**src/rtl/keypad_pkg.sv**
```systemverilog
// keypad_pkg: key map and state encoding shared by the keypad emulator and the keypad scanner.
package keypad_pkg;

    typedef enum logic [2:0] {
        IDLE       = 3'd0,
        BOUNCE_IN  = 3'd1,
        HELD       = 3'd2,
        BOUNCE_OUT = 3'd3,
        GAP        = 3'd4
    } state_t;

    localparam logic [3:0] KEY_STAR = 4'd10;
    localparam logic [3:0] KEY_HASH = 4'd11;

    typedef struct packed {
        logic       none;
        logic [1:0] row;
        logic [1:0] col;
    } key_pos_t;

    // Digits 1-9 fill rows 0-2 left to right; the bottom row is * 0 #.
    function automatic key_pos_t key_map(input logic [3:0] code);
        key_pos_t p;
        logic [3:0] k;
        p = '0;
        k = code - 4'd1;
        if (code != 4'd0 && code < KEY_STAR) begin
            p.row = 2'(k / 4'd3);
            p.col = 2'(k % 4'd3);
        end else if (code == 4'd0) begin
            p.row = 2'd3;
            p.col = 2'd1;
        end else if (code == KEY_STAR) begin
            p.row = 2'd3;
            p.col = 2'd0;
        end else if (code == KEY_HASH) begin
            p.row = 2'd3;
            p.col = 2'd2;
        end else begin
            p.none = 1'b1;
        end
        return p;
    endfunction

endpackage

```
**src/rtl/keypad_emulator_if.sv**
```systemverilog
// keypad_emulator_if: valid/ready key-press request port with sequence status.
interface keypad_emulator_if;
    logic       key_valid;
    logic [3:0] key_code;
    logic       key_ready;
    logic       busy;
    logic       done;

    modport master (output key_valid, key_code, input key_ready, busy, done);
    modport slave  (input key_valid, key_code, output key_ready, busy, done);
endinterface

```
**src/rtl/keypad_emulator_bounce_gen.sv**
```systemverilog
// bounce_gen: contact chatter source, toggles every PERIOD cycles from start_level over a WIN-cycle window.
module bounce_gen #(
    parameter int unsigned WIN    = 64,
    parameter int unsigned PERIOD = 8
) (
    input  logic CLK,
    input  logic RST,
    input  logic start,
    input  logic start_level,
    output logic level,
    output logic last
);
    localparam logic [31:0] WIN_M1 = WIN - 1;
    localparam logic [31:0] PER_M1 = PERIOD - 1;

    logic [31:0] ph;
    logic [31:0] wc;

    assign last = wc == 32'd0;

    always_ff @(posedge CLK or posedge RST) begin
        if (RST) begin
            level <= 1'b0;
            ph    <= '0;
            wc    <= '0;
        end else if (start) begin
            level <= start_level;
            ph    <= PER_M1;
            wc    <= WIN_M1;
        end else begin
            wc    <= wc - 32'(wc != 32'd0);
            level <= (ph == 32'd0) ? ~level : level;
            ph    <= (ph == 32'd0) ? PER_M1 : ph - 32'd1;
        end
    end
endmodule

```
**src/rtl/keypad_emulator.sv**
```systemverilog
// keypad_emulator: stands in for a 3x4 matrix keypad, pressing scripted keys with contact bounce.
module keypad_emulator
    import keypad_pkg::*;
#(
    parameter int unsigned HOLD_CYCLES   = 1000,
    parameter int unsigned GAP_CYCLES    = 1000,
    parameter int unsigned BOUNCE_CYCLES = 64,
    parameter int unsigned BOUNCE_PERIOD = 8
) (
    input  logic CLK,
    input  logic RST,
    keypad_emulator_if.slave req,
    input  logic B,
    input  logic G,
    input  logic F,
    input  logic D,
    output logic C,
    output logic A,
    output logic E
);
    localparam bit          NB      = BOUNCE_CYCLES == 0;
    localparam logic [31:0] HOLD_M1 = HOLD_CYCLES - 1;
    localparam logic [31:0] GAP_M1  = GAP_CYCLES - 1;

    state_t      state;
    logic [31:0] cnt;
    key_pos_t    key;
    logic        done;
    logic        accept;
    logic        contact;
    logic        hit;
    logic        bg_start;
    logic        bg_level;
    logic        bg_last;
    logic [3:0]  rows;

    assign req.key_ready = state == IDLE;
    assign req.busy      = state != IDLE;
    assign req.done      = done;
    assign accept        = req.key_valid && req.key_ready;
    assign bg_start      = !NB && (accept || (state == HELD && cnt == 32'd0));

    bounce_gen #(.WIN(BOUNCE_CYCLES), .PERIOD(BOUNCE_PERIOD)) u_bounce (
        .CLK(CLK),
        .RST(RST),
        .start(bg_start),
        .start_level(state == IDLE),
        .level(bg_level),
        .last(bg_last)
    );

    // The switch itself: rows pass straight through to the selected column while closed.
    assign contact = (state == HELD) || ((state == BOUNCE_IN || state == BOUNCE_OUT) && bg_level);
    assign rows    = {D, F, G, B};
    assign hit     = contact && !key.none && rows[key.row];
    assign C       = hit && key.col == 2'd0;
    assign A       = hit && key.col == 2'd1;
    assign E       = hit && key.col == 2'd2;

    always_ff @(posedge CLK or posedge RST) begin
        if (RST) begin
            state <= IDLE;
            cnt   <= '0;
            key   <= '0;
            done  <= 1'b0;
        end else begin
            done <= state == GAP && cnt == 32'd0;
            case (state)
                IDLE: if (accept) begin
                    key   <= key_map(req.key_code);
                    state <= NB ? HELD : BOUNCE_IN;
                    cnt   <= HOLD_M1;
                end
                BOUNCE_IN: if (bg_last) begin
                    state <= HELD;
                    cnt   <= HOLD_M1;
                end
                HELD: begin
                    state <= (cnt == 32'd0) ? (NB ? GAP : BOUNCE_OUT) : HELD;
                    cnt   <= (cnt == 32'd0) ? GAP_M1 : cnt - 32'd1;
                end
                BOUNCE_OUT: if (bg_last) begin
                    state <= GAP;
                    cnt   <= GAP_M1;
                end
                GAP: begin
                    state <= (cnt == 32'd0) ? IDLE : GAP;
                    cnt   <= cnt - 32'(cnt != 32'd0);
                end
                default: state <= IDLE;
            endcase
        end
    end
endmodule

```
**src/flat_wrapper.sv**
```systemverilog
// flat-port wrapper written by rule: the top's interface ports become plain ports
module keypad_emulator_flat import keypad_pkg::*;
#(
    parameter int unsigned HOLD_CYCLES   = 1000,
    parameter int unsigned GAP_CYCLES    = 1000,
    parameter int unsigned BOUNCE_CYCLES = 64,
    parameter int unsigned BOUNCE_PERIOD = 8
)
  (CLK, RST, B, G, F, D, C, A, E, req_key_valid, req_key_code, req_key_ready, req_busy, req_done);
  keypad_emulator_if req_i ();
  input  logic CLK;
  input  logic RST;
  input  logic B;
  input  logic G;
  input  logic F;
  input  logic D;
  output logic C;
  output logic A;
  output logic E;
  input wire logic [$bits(req_i.key_valid)-1:0] req_key_valid;
  input wire logic [$bits(req_i.key_code)-1:0] req_key_code;
  output wire logic [$bits(req_i.key_ready)-1:0] req_key_ready;
  output wire logic [$bits(req_i.busy)-1:0] req_busy;
  output wire logic [$bits(req_i.done)-1:0] req_done;
  assign req_i.key_valid = req_key_valid;
  assign req_i.key_code = req_key_code;
  assign req_key_ready = req_i.key_ready;
  assign req_busy = req_i.busy;
  assign req_done = req_i.done;
  keypad_emulator #(.HOLD_CYCLES(HOLD_CYCLES), .GAP_CYCLES(GAP_CYCLES), .BOUNCE_CYCLES(BOUNCE_CYCLES), .BOUNCE_PERIOD(BOUNCE_PERIOD)) u_core (.CLK(CLK), .RST(RST), .req(req_i), .B(B), .G(G), .F(F), .D(D), .C(C), .A(A), .E(E));
endmodule
```
**config.mk**
```make
export PLATFORM = ihp-sg13g2
export DESIGN_NAME = keypad_emulator_flat
export DESIGN_NICKNAME = d
export VERILOG_FILES = /design/src/rtl/keypad_pkg.sv /design/src/rtl/keypad_emulator_if.sv /design/src/rtl/keypad_emulator_bounce_gen.sv /design/src/rtl/keypad_emulator.sv /design/src/flat_wrapper.sv
export SDC_FILE = /design/constraint.sdc
export NUM_CORES = 1
export LEC_CHECK = 0
export ABC_AREA = 1
export BUFFER_PORTS_ARGS = -buffer_cell sg13g2_buf_2
export CAP_MARGIN = 30
export CORE_AREA = 22 22 189 192
export CTS_CLUSTER_DIAMETER = 60
export DETAILED_ROUTE_END_ITERATION = 10
export DIE_AREA = 0 0 211 214
export MAX_ROUTING_LAYER = Metal4
export SLEW_MARGIN = 20
export SYNTH_ARGS = -nofsm -noshare
export SYNTH_HDL_FRONTEND = slang
export SYNTH_SLANG_ARGS = --single-unit
```
**constraint.sdc**
```tcl
create_clock -name CLK -period 2.3 [get_ports CLK]
set_input_delay 0.46 -clock CLK [delete_from_list [all_inputs] [get_ports CLK]]
set_output_delay 0.46 -clock CLK [all_outputs]
set_load 0.05 [all_outputs]
```
=== Word level (Yosys, flattened, before mapping) ===
Index checks and enable logic that the tools add are counted.

* Flip-flop bits (word level): 106
* Bits of input ports: 11
* Output and inout port bits: 6
* Word-level logic and storage cells: 86

* Add/sub/neg operators: 5
* Div/mod/pow operators: 2
* Magnitude comparators: 2
* Equality and inequality tests: 12
* Mux-type cells: 25
* Bitwise operators: 1
* Reduce and logical (&&, ||, !) cells: 30

{| class="wikitable"
|+ Operators by type and width
! kind !! count
|-
| 32-bit two-way mux || 6
|-
| 32-bit case mux with 4 select lines || 1
|-
| 32-bit logical NOT || 3
|-
| 32-bit nonzero test || 2
|-
| 32-bit by 1-bit subtractor with 32-bit output || 2
|-
| 32-bit by 1-bit subtractor with 32-bit output, second input constant || 2
|-
| 4-bit two-way mux || 4
|-
| 3-bit case mux with 5 select lines || 1
|-
| 3-bit two-way mux || 4
|-
| 1-bit logical AND || 10
|-
| 4-bit equality test, second input constant || 2
|-
| 1-bit two-way mux || 8
|-
| 4-bit nonzero test || 2
|-
| 3-bit by 2-bit equality test with 1-bit output, second input constant || 2
|-
| 2-bit by 1-bit != test with 1-bit output, second input constant || 3
|-
| 3-bit AND reduction || 2
|-
| 4-bit by 2-bit divider with 4-bit output, second input constant || 1
|-
| 4-bit logical NOT || 1
|-
| 4-bit < comparator, second input constant || 1
|-
| 4-bit by 2-bit remainder unit with 4-bit output, second input constant || 1
|-
| 4-bit by 1-bit subtractor with 4-bit output, second input constant || 1
|-
| 3-bit by 1-bit equality test with 1-bit output, second input constant || 1
|-
| 3-bit equality test, second input constant || 1
|-
| 3-bit logical NOT || 1
|-
| 13 further kinds || 15
|}

=== Logic depth before layout (Yosys ltp) ===
Gate-level depths: netlist of the first run.

* Word-level depth: 7
* Depth in mapped cells: 18
* Depth with buffers taken out: 18

=== Cells and area by module ===
A second synthesis of the first run with hierarchy kept.

* Cells, all modules: 679
* Area total of the unflattened synthesis: 9,954.7 sq um

{| class="wikitable"
|+ By module, submodules not included
! module !! instances !! cells an instance !! area an instance (sq um) !! seq. area each (sq um)
|-
| bounce_gen || 1 || 352 || 5,574.9 || 3,184.3
|-
| keypad_emulator || 1 || 327 || 4,379.9 || 2,008.5
|}

=== Least setup slack after synthesis of the first run ===
OpenSTA, ideal clock, no wires.

* Path type: register to register
* Start: register u_core.state[1]
* End: register u_core.u_bounce.wc[14]
* Arrival time: 1,763 ps
* Path slack: 417 ps
* Stages on the path, launching flop included: 11
* Buffers on the path: 2
* Path through: dfrbpq_1 -> nor2_1 -> inv_1 -> nor2_1 -> inv_1 -> nor2_1 -> nor2_1 -> buf_2 -> inv_2 -> buf_2 -> nor2_1

* Word-level cells in the longest chain between the ends: 4
* Elaborated cells on any way between the ends: 6
* Classes of those cells: 1 x eq/ne; 1 x mux; 4 x reduce/logical

{| class="wikitable"
|+ RTL lines
! what !! RTL line !! text
|-
| from (decl) || keypad_emulator.sv:25 || <nowiki>state_t state;</nowiki>
|-
| from (signal assigned) || keypad_emulator.sv:71 || <nowiki>state <= NB ? HELD : BOUNCE_IN;</nowiki>
|-
| from (signal assigned) || keypad_emulator.sv:79 || <nowiki>state <= (cnt == 32'd0) ? (NB ? GAP : BOUNCE_OUT) : HELD;</nowiki>
|-
| from (signal assigned) || keypad_emulator.sv:87 || <nowiki>state <= (cnt == 32'd0) ? IDLE : GAP;</nowiki>
|-
| 3-bit logical NOT || keypad_emulator.sv:37 || <nowiki>assign req.key_ready = state == IDLE;</nowiki>
|-
| via req_key_ready || flat_wrapper.sv:22 || <nowiki>output wire logic [$bits(req_i.key_ready)-1:0] req_key_ready;</nowiki>
|-
| 1-bit logical AND || keypad_emulator.sv:40 || <nowiki>assign accept = req.key_valid && req.key_ready;</nowiki>
|-
| 1-bit logical OR || keypad_emulator.sv:41 || <nowiki>assign bg_start = !NB && (accept || (state == HELD && cnt == 32'd0));</nowiki>
|-
| 32-bit two-way mux || keypad_emulator_bounce_gen.sv:26 || <nowiki>end else if (start) begin</nowiki>
|-
| to (signal assigned) || keypad_emulator_bounce_gen.sv:31 || <nowiki>wc <= wc - 32'(wc != 32'd0);</nowiki>
|-
| to (decl) || keypad_emulator_bounce_gen.sv:17 || <nowiki>logic [31:0] wc;</nowiki>
|}

The timed path passes the listed nets, and every way through them passes these cells.
A chain may end at the register's enable or synchronous reset.

=== Worst setup path in the final report of the first run ===
* Start: register u_core.cnt[0]
* End: register u_core.cnt[30]

* Word-level cells in the longest chain between the ends: 3
* Elaborated cells on any way between the ends: 6
* Classes of those cells: 2 x add/sub; 2 x mux; 2 x reduce/logical

{| class="wikitable"
|+ RTL lines
! what !! RTL line !! text
|-
| from (decl) || keypad_emulator.sv:26 || <nowiki>logic [31:0] cnt;</nowiki>
|-
| from (signal assigned) || keypad_emulator.sv:80 || <nowiki>cnt <= (cnt == 32'd0) ? GAP_M1 : cnt - 32'd1;</nowiki>
|-
| from (signal assigned) || keypad_emulator.sv:88 || <nowiki>cnt <= cnt - 32'(cnt != 32'd0);</nowiki>
|-
| 32-bit nonzero test (tied with other cells) || keypad_emulator.sv:88 ||
|-
| 32-bit by 1-bit subtractor with 32-bit output / 32-bit two-way mux (equally long branches) || keypad_emulator.sv:88, keypad_emulator.sv:80 ||
|-
| 32-bit case mux with 4 select lines * || keypad_emulator.sv:68 || <nowiki>case (state)</nowiki>
|}

Every way passes the cells marked *; elsewhere a longest branch is shown, timed or not.

==> results of run 1 <==
==> cell type report <==
class	instances	area, µm²
clock buffer	17	749
clock inverter	6	32.7
fill	1695	16700
inverter	100	548
multi-input combinational	439	3950
sequential	106	5190
timing repair buffer	67	521
==> report_power, final <==
part | switching, W | internal (W)
sequential | 0.0000105 | 0.00246
clock | 0.000533 | 0.00105
combinational | 0.0000510 | 0.0000299
==> worst max-delay path: cells and delay by family, from the launching register on <==
family | cells | cell delay [ns]
AO/OA/AOI/OAI | 1 | 0.10
buffers and inverters | 2 | 0.13
flip-flops | 1 | 0.19
AND/OR/NAND/NOR | 13 | 1.51
==> worst min path at each step <==
| stage | slack (ns) | depth (start not counted) | to | startpoint |
|---|---|---|---|---|
| final | 0.27 | 2 | u_core.u_bounce.wc[31] | u_core.u_bounce.wc[31] |
| after global routing | 0.30 | 1 | u_core.cnt[31] | u_core.cnt[31] |
| after CTS | 0.27 | 2 | u_core.u_bounce.wc[31] | u_core.u_bounce.wc[31] |
| after detailed placement | 0.27 | 2 | u_core.u_bounce.wc[31] | u_core.u_bounce.wc[31] |
| after global placement | 0.26 | 2 | u_core.u_bounce.wc[31] | u_core.u_bounce.wc[31] |
| after floorplan | 0.25 | 2 | u_core.u_bounce.wc[31] | u_core.u_bounce.wc[31] |
==> synthesized netlist by cell type, types with 4 or more instances <==
cell type and n:
dfrbpq_1 106, inv_1 99, nand2_1 98, nor2_1 68, a21oi_1 55, o21ai_1 55, nand3_1 29, a22oi_1 24
nand2b_1 23, nor3_1 17, buf_1 12, nand4_1 11, a21o_1 8, nand3b_1 7, nor4_1 7, nor3_2 6
xnor2_1 6, nor2_2 5, xor2_1 5, and2_1 4, buf_2 4, nor2b_1 4
==> stage by stage <==
stage | util (%) | total power (W) | cell area [µm²] | hold slack, ns
2_1_floorplan | - | 0.00254 | 9890 | 0.252
3_3_place_gp | 36.7 | 0.00257 | 10200 | 0.264
3_5_place_dp | 36.7 | 0.00257 | 10200 | 0.267
4_1_cts | 39.6 | 0.00417 | 11000 | 0.274
5_1_grt | 39.7 | 0.00424 | 11000 | 0.303
6_report | 39.7 | 0.00413 | 11000 | 0.272
==> layout by cell type (no fill, tap or decap), drive strengths merged <==
master	instances
dfrbpq	106
nor2b	4
buf	84
and2	4
or2	1
nand3	29
nor3	23
or3	1
xnor2	6
nor4	7
nand2	100
inv	106
nor2	73
a21o	8
a21oi	56
nand3b	7
nand4	11
a22oi	24
o21ai	55
nand2b	24
and3	1
xor2	5
==> cell families (layout without fill, tap and decap cells) <==
kind of cell | Yosys count | in the layout | synth area share (%)
flops | 106 | 106 | 52.5
simple gates | 285 | 285 | 24.4
buf+inv | 120 | 190 | 7.54
xor+xnor | 11 | 11 | 1.62
compound gates | 143 | 143 | 13.9
==> metal layers <==
metal   global-route usage (%)  vias up
Metal1                       -     2410
Metal2                    10.9     1886
Metal3                    7.25       44
Metal4                       0        0
Metal5                       -        -
==> what timing repair did <==
item	CTS	global route
setup buffers	0	4
hold buffers	0	0
setup endpoints to repair	0	4
==> registers in the layout (all words and copies together), names as in the netlist <==
register	flops
u_core.cnt	32
u_core.u_bounce.level	1
u_core.state	3
u_core.u_bounce.wc	32
u_core.u_bounce.ph	32
u_core.req.done	1
u_core.key	5
==> out/qor.txt, run 1 <==
Netlist cell types: 31
CTS HTree Levels: 4
Synth top area share: 52.5%
Flops & latches, synth: 106
Seq/Total Area, Yosys: 52.5%
Max Clk Rate: 0.484 GHz
Status: complete, but fails checks
GP Congestion: 0.560
Fin nets: 742
Reg2reg end: u_core.cnt[30]
PortBufs: 16
First-pass GRT wire length: 24.3 mm
CTS tree: built
Reg2reg path depth: 16
CP Capture Type: flip-flop
Dpl cells: 708
Hold Vio Cnt, Final: 0
Req. time, crit path: 2.48 ns
Crit path kind: reg -> reg
TNS Setup: 0 ns
Metal4 routed WL: 178 µm
Max-slew headroom at the worst pin: 85.3%
Starting Density: 35.7%
Clock sink total: 106
Net count after synthesis: 676
Post-DP HPWL: 10.8 mm
Ratio of cells with drive above 1 in the final layout: 7.21%
Area contributors post-synth: dfrbpq_1, nand2_1, inv_1
Max-fanout violation count: 1
Post-route Metal2 wirelength: 7.91 mm
Final worst setup slack: 0.233 ns
DR WL Metal3: 6.24 mm
Largest net degree at the start of global routing: 17
Die ar.: 45,200 µm²
Critical Path Source Type: flip-flop
Place WS: 0.180 ns
Worst IR Drop VDD: 9.65 mV
Worst Max-Slew Pin Slew: 0.369 ns
GRT Resource Usage Total: 6.15%
Most used DFF post-synth: dfrbpq_1
GRT overflow: 0
# DRC: 0
Growth of design area from synthesis to finish: 11.2%
Worst Clk Skew: 0.00732 ns
Vias in the first global route: 4,479
Final setup vio count: 0
Core Region: 27,700 µm²
RSZ-0062 raised after global routing: false
Crit path max-delay cell type: dfrbpq_1
Wirelength per Cell: 19.5 µm
Skew-Pair Late Insertion Delay: 0.30 ns
Reg-to-reg setup timing slack: 0.23 ns
Io pins: 17
CP cell instances: inv_1 > nand2_1 > nor2_2 > nand2b_1 > nor3_2 > nand2b_2 > nor2_2 > nand2_1 > a21oi_2 > nand3_1 > nor2_2 > inv_1 > nor3_2 > nand4_1 > nand2b_1 > nand2_1
Vias per cell: 5.90
Synth warnings: 1
Die Y: 214 µm
Layout Cells excl Fill: 735
FP Rows: 44
PD cells: 376 nW/µm²
Yosys top cell by area: dfrbpq_1
Slew Viols, Final: 0
Initial antenna violation count: 0
Top sig layer: Metal4
P_leak: 1100 nW
Root Driver: buf_8
Mapped Cells: 665
Mapped Area: 9880 µm²
Max Cap Viol: 0
Drt first pass iters: 4
R2R Path Start: u_core.cnt[0]
Max clock buf depth: 2
Tap Count: 0
CTS buffer count: 17
Post-route ant nets: 0
Tmin final: 2.07 ns
CP Capture Point: u_core.cnt[30]
Final Cycle Share: 89.9%
Clk slew on worst S/H paths: 0.03 ns
Syn Area/Cell: 14.9 µm²
CP arrival: 2.24 ns
Antenna cells: 0
Critical Path Fanout Max: 5
Crit path from: u_core.cnt[0]
Total Wirelength: 14.3 mm
Vias: 4,340
Slowest stage delay, CP: 0.19 ns
Initial DRC Count: 167
Hold Path Class: reg -> reg
Post-cts gate resize count: 0
Die Wd: 211 µm
Failing checks: fanout limit
(Power assumes the default switching activity.)
==> run 2: changes to the inputs <==
BUFFER_PORTS_ARGS = -buffer_cell sg13g2_buf_4   (was -buffer_cell sg13g2_buf_2)
MAX_ROUTING_LAYER = not set   (was Metal4)
==> out/qor.txt, run 2 (synthesis results as in run 1) <==
Max-fanout violation count: 1 (unchanged)
CTS HTree Levels: 4 (unchanged)
Io pins: 17 (unchanged)
GP Congestion: 0.458 (-18%)
Max clock buf depth: 2 (unchanged)
P_sw: 0.000580 W (-2.3%)
Post-cts gate resize count: 0 (unchanged)
Worst Clk Skew: 0.00386 ns (-0.00346 ns)
Critical Path Source Type: flip-flop
Most frequent cells in the layout: dfrbpq_1, inv_1, nand2_1
Growth of design area from synthesis to finish: 12.3%
Starting Density: 35.7% (unchanged)
Final Cycle Share: 88.6% (-1.3 points)
Reg2reg path depth: 17 (+1)
DR WL Metal3: 6.29 mm (+0.82%)
CTS buffer count: 17 (unchanged)
Metal4 routed WL: 183 µm (+2.8%)
Utilization after layout: 40.1% (+0.39 points)
GRT overflow: 0 (unchanged)
Core Region: 27,700 µm² (unchanged)
Setup Fix Bufs, Post-CTS: 0 (unchanged)
Most common cell after layout, fill and taps aside: dfrbpq_1
Sw frac: 14.1% (-0.30 points)
Root Driver: buf_8
First-pass GRT wire length: 24.9 mm (+2.4%)
Cts hold-fix bufs: 0 (unchanged)
Crit path kind: reg -> reg
Hold Path Class: reg -> reg
Max-slew headroom at the worst pin: 83.2% (-2.0 points)
Metal2 Use GR: 11.4% (+0.54 points)
Worst IR Drop VDD: 10.9 mV (+13%)
Critical Path Fanout Max: 5 (unchanged)
Wirelength per Cell: 19.9 µm (+1.9%)
Worst Max-Slew Pin Slew: 0.420 ns (+0.0508 ns)
RSZ-0062 raised after global routing: false
CP Capture Point: u_core.cnt[23]
Slew Viols, Final: 0 (unchanged)
Clock share of power: 38.1% (-0.2 points)
Ratio of cells with drive above 1 in the final layout: 7.05% (-0.16 points)
CP Capture Type: flip-flop
Vias: 4,395 (+1.3%)
Crit path from: u_core.cnt[0]
Die Wd: 211 µm (unchanged)
Hold Vio Cnt, Final: 0 (unchanged)
Tap Count: 0 (unchanged)
Vias in the first global route: 4,511 (+0.71%)
Tmin final: 2.04 ns (-0.0288 ns)
Die ar.: 45,200 µm² (unchanged)
Area after DPL: 10,300 µm² (+1.1%)
PD cells: 371 nW/µm² (-1.2%)
Post-route Metal2 wirelength: 8.19 mm (+3.5%)
Antenna cells: 0 (unchanged)
Skew-Pair Late Insertion Delay: 0.30 ns (about the same)
Final worst setup slack: 0.262 ns (+0.0288 ns)
Top Usage Layer GRT: Metal2
Status: complete, but fails checks
Reg-to-reg setup timing slack: 0.26 ns (+0.03 ns)
P_leak: 1090 nW (-1.2%)
Metal4 Use GR: 0% (unchanged)
Top flop regs: u_core.cnt (32), u_core.u_bounce.ph (32), u_core.u_bounce.wc (32)
Vias per cell: 5.96 (+0.86%)
R2R Path Start: u_core.cnt[0]
Clock sink total: 106 (unchanged)
Die Y: 214 µm (unchanged)
GRT Resource Usage Total: 4.55% (-1.6 points)
CP arrival: 2.22 ns (-0.02 ns)
PortBufs: 16 (unchanged)
Post-route ant nets: 0 (unchanged)
Initial DRC Count: 217 (+30%)
Grt Metal3 use: 7.30% (+0.053 points)
Max Clk Rate: 0.491 GHz (+1.4%)
Comb power frac: 2.1% (about the same)
CTS tree: built
P_int: 0.00354 W (+0.12%)
Design area: 11,100 µm² (+0.97%)
Max Cap Viol: 0 (unchanged)
Fin nets: 745 (+0.40%)
Place WS: 0.231 ns (+0.0513 ns)
Final setup vio count: 0 (unchanged)
Post-DP HPWL: 11.0 mm (+1.8%)
Drt first pass iters: 4 (unchanged)
FP Rows: 44 (unchanged)
Largest net degree at the start of global routing: 17 (unchanged)
Pwr Total: 0.00412 W (-0.23%)
Failing checks: fanout limit
Flop pwr share: 59.9% (+0.2 points)
Reg2reg end: u_core.cnt[23]
Initial antenna violation count: 0 (unchanged)
TNS Setup: 0 ns (unchanged)
Req. time, crit path: 2.48 ns (about the same)
# DRC: 0 (unchanged)
Clk slew on worst S/H paths: 0.03 ns (about the same)
Total Wirelength: 14.7 mm (+2.3%)
==> run 2: worst min-delay path by stage <==
stage,from,to,slack (ns),cells past startpoint
after CTS,u_core.u_bounce.wc[31],u_core.u_bounce.wc[31],0.28,2
after global placement,u_core.u_bounce.wc[31],u_core.u_bounce.wc[31],0.26,2
after global routing,u_core.cnt[31],u_core.cnt[31],0.30,1
after floorplan,u_core.u_bounce.wc[31],u_core.u_bounce.wc[31],0.25,2
after detailed placement,u_core.u_bounce.wc[31],u_core.u_bounce.wc[31],0.27,2
final,u_core.u_bounce.wc[31],u_core.u_bounce.wc[31],0.27,2
==> run 2: worst max-delay path, stage by stage, from the launching register on <==
cell,delay [ns]
dfrbpq_1,0.18
inv_1,0.05
nand2_1,0.10
nor2_2,0.09
nand2b_1,0.10
nor3_2,0.14
nand2b_2,0.11
nor2_2,0.11
nand2_1,0.10
a21oi_2,0.11
nand3_1,0.13
nor2_2,0.13
inv_1,0.08
nor3_2,0.16
buf_1,0.11
a21oi_1,0.06
o21ai_1,0.10
o21ai_1,0.05
==> run 2: final cells by class <==
class / count / area (µm²)
inverters: 100 / 548
multi-input cells: 439 / 3950
flip-flops and latches: 106 / 5190
clock inverters: 6 / 32.7
repair buffers: 70 / 628
clock buffers: 17 / 749
fillers: 1735 / 16600
==> run 2: power by group through the flow <==
stage	registers (W)	clock network, W	logic [W]
after detailed placement	0.00249	0	0.0000865
final	0.00247	0.00157	0.0000849
after CTS	0.00247	0.00160	0.0000870
after global routing	0.00247	0.00166	0.0000963
after global placement	0.00249	0	0.0000857
after floorplan	0.00249	0	0.0000543
==> run 2: per-layer routing <==
layer,share of wire [%],vias to the layer above
Metal5,0,-
Metal4,1.2,0
Metal2,56,1953
Metal1,-,2405
Metal3,43,37
==> run 2: per-stage QoR <==
| stage | hold slack (ns) | instances |
|---|---|---|
| after detailed placement | 0.267 | 711 |
| after global placement | 0.262 | 711 |
| final | 0.272 | 738 |
| after floorplan | 0.252 | 665 |
| after global routing | 0.302 | 738 |
| after CTS | 0.276 | 734 |
==> run 3: changes to the inputs <==
BUFFER_PORTS_ARGS = not set   (was -buffer_cell sg13g2_buf_4)
DONT_BUFFER_PORTS = 1   (was not set)
RECOVER_POWER = 50   (was not set)
clock period = 1.95 ns   (was 2.3 ns; I/O delays follow)
==> out/qor.txt, run 3 (synthesis results as in run 1) <==
Status: complete, but fails checks
Failing checks: fanout limit
Tmin final: 1.91 ns (-0.130 ns)
CP cell instances: nor2_2 > nand4_1 > buf_1 > buf_1 > buf_1 > buf_1 > buf_1 > buf_1 > buf_1 > buf_1 > buf_1 > buf_1 > buf_1 > buf_1 > buf_1 > buf_1 > buf_1 > buf_1 > o21ai_1 > nor2b_1 > a21oi_1
Worst Clk Skew: 0.00663 ns (+0.00278 ns)
Area after DPL: 10,200 µm² (-0.53%)
Slowest stage delay, CP: 0.18 ns (about the same)
Worst IR Drop VDD: 5.02 mV (-54%)
P_leak: 1070 nW (-2.3%)
Io pins: 17 (unchanged)
Slew Viols, Final: 0 (unchanged)
Most frequent cells in the layout: dfrbpq_1, inv_1, buf_1
Fin nets: 791 (+6.2%)
CTS tree: built
Antenna cells: 0 (unchanged)
Drt first pass iters: 4 (unchanged)
Ratio of cells with drive above 1 in the final layout: 9.82% (+2.8 points)
Clk slew on worst S/H paths: 0.03 ns (about the same)
First-pass GRT wire length: 25.1 mm (+0.72%)
RSZ-0062 raised after global routing: true
Crit path kind: reg -> reg
GP Congestion: 0.458 (about the same)
Growth of design area from synthesis to finish: 17.2%
Largest net degree at the start of global routing: 17 (unchanged)
Hold Path Class: in -> reg
GRT overflow: 0 (unchanged)
Most used cell, CP: buf_1
Max Clk Rate: 0.524 GHz (+6.8%)
GRT Resource Usage Total: 4.63% (+0.074 points)
Max-fanout violation count: 1 (unchanged)
# DRC: 0 (unchanged)
Top flop regs: u_core.cnt (32), u_core.u_bounce.ph (32), u_core.u_bounce.wc (32)
Cts hold-fix bufs: 0 (unchanged)
Max-slew headroom at the worst pin: 86.2% (+2.9 points)
Design area: 11,600 µm² (+4.4%)
Vias in the first global route: 4,468 (-0.95%)
Final setup vio count: 0 (unchanged)
Initial antenna violation count: 0 (unchanged)
Post-route ant nets: 0 (unchanged)
Tap Count: 0 (unchanged)
Critical Path Source Type: flip-flop
Post-DP HPWL: 11.3 mm (+2.6%)
CP arrival: 2.09 ns (-0.13 ns)
CP Capture Type: flip-flop
Max Cap Viol: 0 (unchanged)
Critical Path Fanout Max: 3 (-2)
Fillers: 1,711 (-1.4%)
Clock sink total: 106 (unchanged)
Wirelength per Cell: 20.0 µm (+0.75%)
CTS HTree Levels: 4 (unchanged)
Vias: 4,557 (+3.7%)
Die Wd: 211 µm (unchanged)
Most common cell after layout, fill and taps aside: dfrbpq_1
Final Cycle Share: 97.8% (+9.2 points)
FP Rows: 44 (unchanged)
Worst Max-Slew Pin Slew: 0.347 ns (-0.0736 ns)
Vias per cell: 5.81 (-2.4%)
Max clock buf depth: 2 (unchanged)
Worst Path Buf+Inv: 16 (+13)
Req. time, crit path: 2.13 ns (-0.35 ns)
Core Region: 27,700 µm² (unchanged)
Root Driver: buf_8
TNS Setup: 0 ns (unchanged)
Starting Density: 35.7% (unchanged)
Die Y: 214 µm (unchanged)
CP top delay family: buffers and inverters
Hold Vio Cnt, Final: 0 (unchanged)
Hold_ws: 0.245 ns (-0.0272 ns)
Skew-Pair Late Insertion Delay: 0.30 ns (about the same)
CTS buffer count: 17 (unchanged)
Total Wirelength: 15.7 mm (+7.0%)
PD cells: 419 nW/µm² (+13%)
Die ar.: 45,200 µm² (unchanged)
PortBufs: 0 (-16)
Initial DRC Count: 177 (-18%)
Crit path max-delay cell type: dfrbpq_2
==> run 3: changes by cell type in the layout (fill, tap and decap cells not counted), moves of 5 or more <==
cell     change
nand2_2      +5
buf_4       -15
buf_1       +44
nand2_1      -5
buf_8        +6
buf_2       +10
==> run 3: cell type report <==
class	count	area, µm²	share of cell area, %
clock buffers	17	749	6.47
inverters	100	553	4.78
flip-flops and latches	106	5200	44.9
repair buffers	116	1010	8.69
multi-input cells	439	4040	34.9
clock inverters	6	32.7	0.282
==> run 3: worst paths after layout <==
path | startpoint | end | slack, ns | cells past startpoint
worst max-delay path | u_core.u_bounce.ph[1] | u_core.u_bounce.ph[6] | 0.04 | 21
worst min-delay path | req_key_code[2] | u_core.key[3] | 0.24 | 3
worst max register to register | u_core.u_bounce.ph[1] | u_core.u_bounce.ph[6] | 0.04 | 21
worst min register to register | u_core.cnt[31] | u_core.cnt[31] | 0.28 | 1
max in group asynchronous | RST | u_core.cnt[18] | 1.07 | 3
min in group asynchronous | RST | u_core.u_bounce.ph[14] | 0.35 | 1
==> run 3: per-layer routing <==
metal   GRT usage (%)  routed length, µm  vias up  share of wire, %
Metal5              0                  0        -                 0
Metal2           11.7               8990     1999                57
Metal4              0                254        0               1.6
Metal3           7.32               6450       58                41
Metal1              -                  -     2500                 -
==> run 3: metrics by stage <==
stage          util, %  power (W)  worst slack [ns]  std cells
6_report          41.8    0.00485            0.0424        784
3_5_place_dp      36.9    0.00302           -0.0540        717
4_1_cts           39.9    0.00489            0.0141        740
3_3_place_gp      36.9    0.00302          -0.00365        715
5_1_grt           41.8    0.00498            -0.174        784
2_1_floorplan        -    0.00300            0.0666        665
==> run 3: timing repair <==
action                                  in CTS  in global routing
setup buffers                                0                 45
gates cloned                                 0                  0
pin swaps                                    1                 24
endpoints found under the setup margin      11                 95
gates resized for setup                      4                 44
==> run 3: power breakdown <==
group / switching (W) / internal, W
Combinational: 0.0000580 / 0.0000296
Clock: 0.000616 / 0.00124
Sequential: 0.0000130 / 0.00290
Total: 0.000687 / 0.00416
==> run 3: tightest hold or removal path, stage by stage <==
cell and delay (ns):
a21oi_1 0.02, inv_1 0.04, a22oi_1 0.05
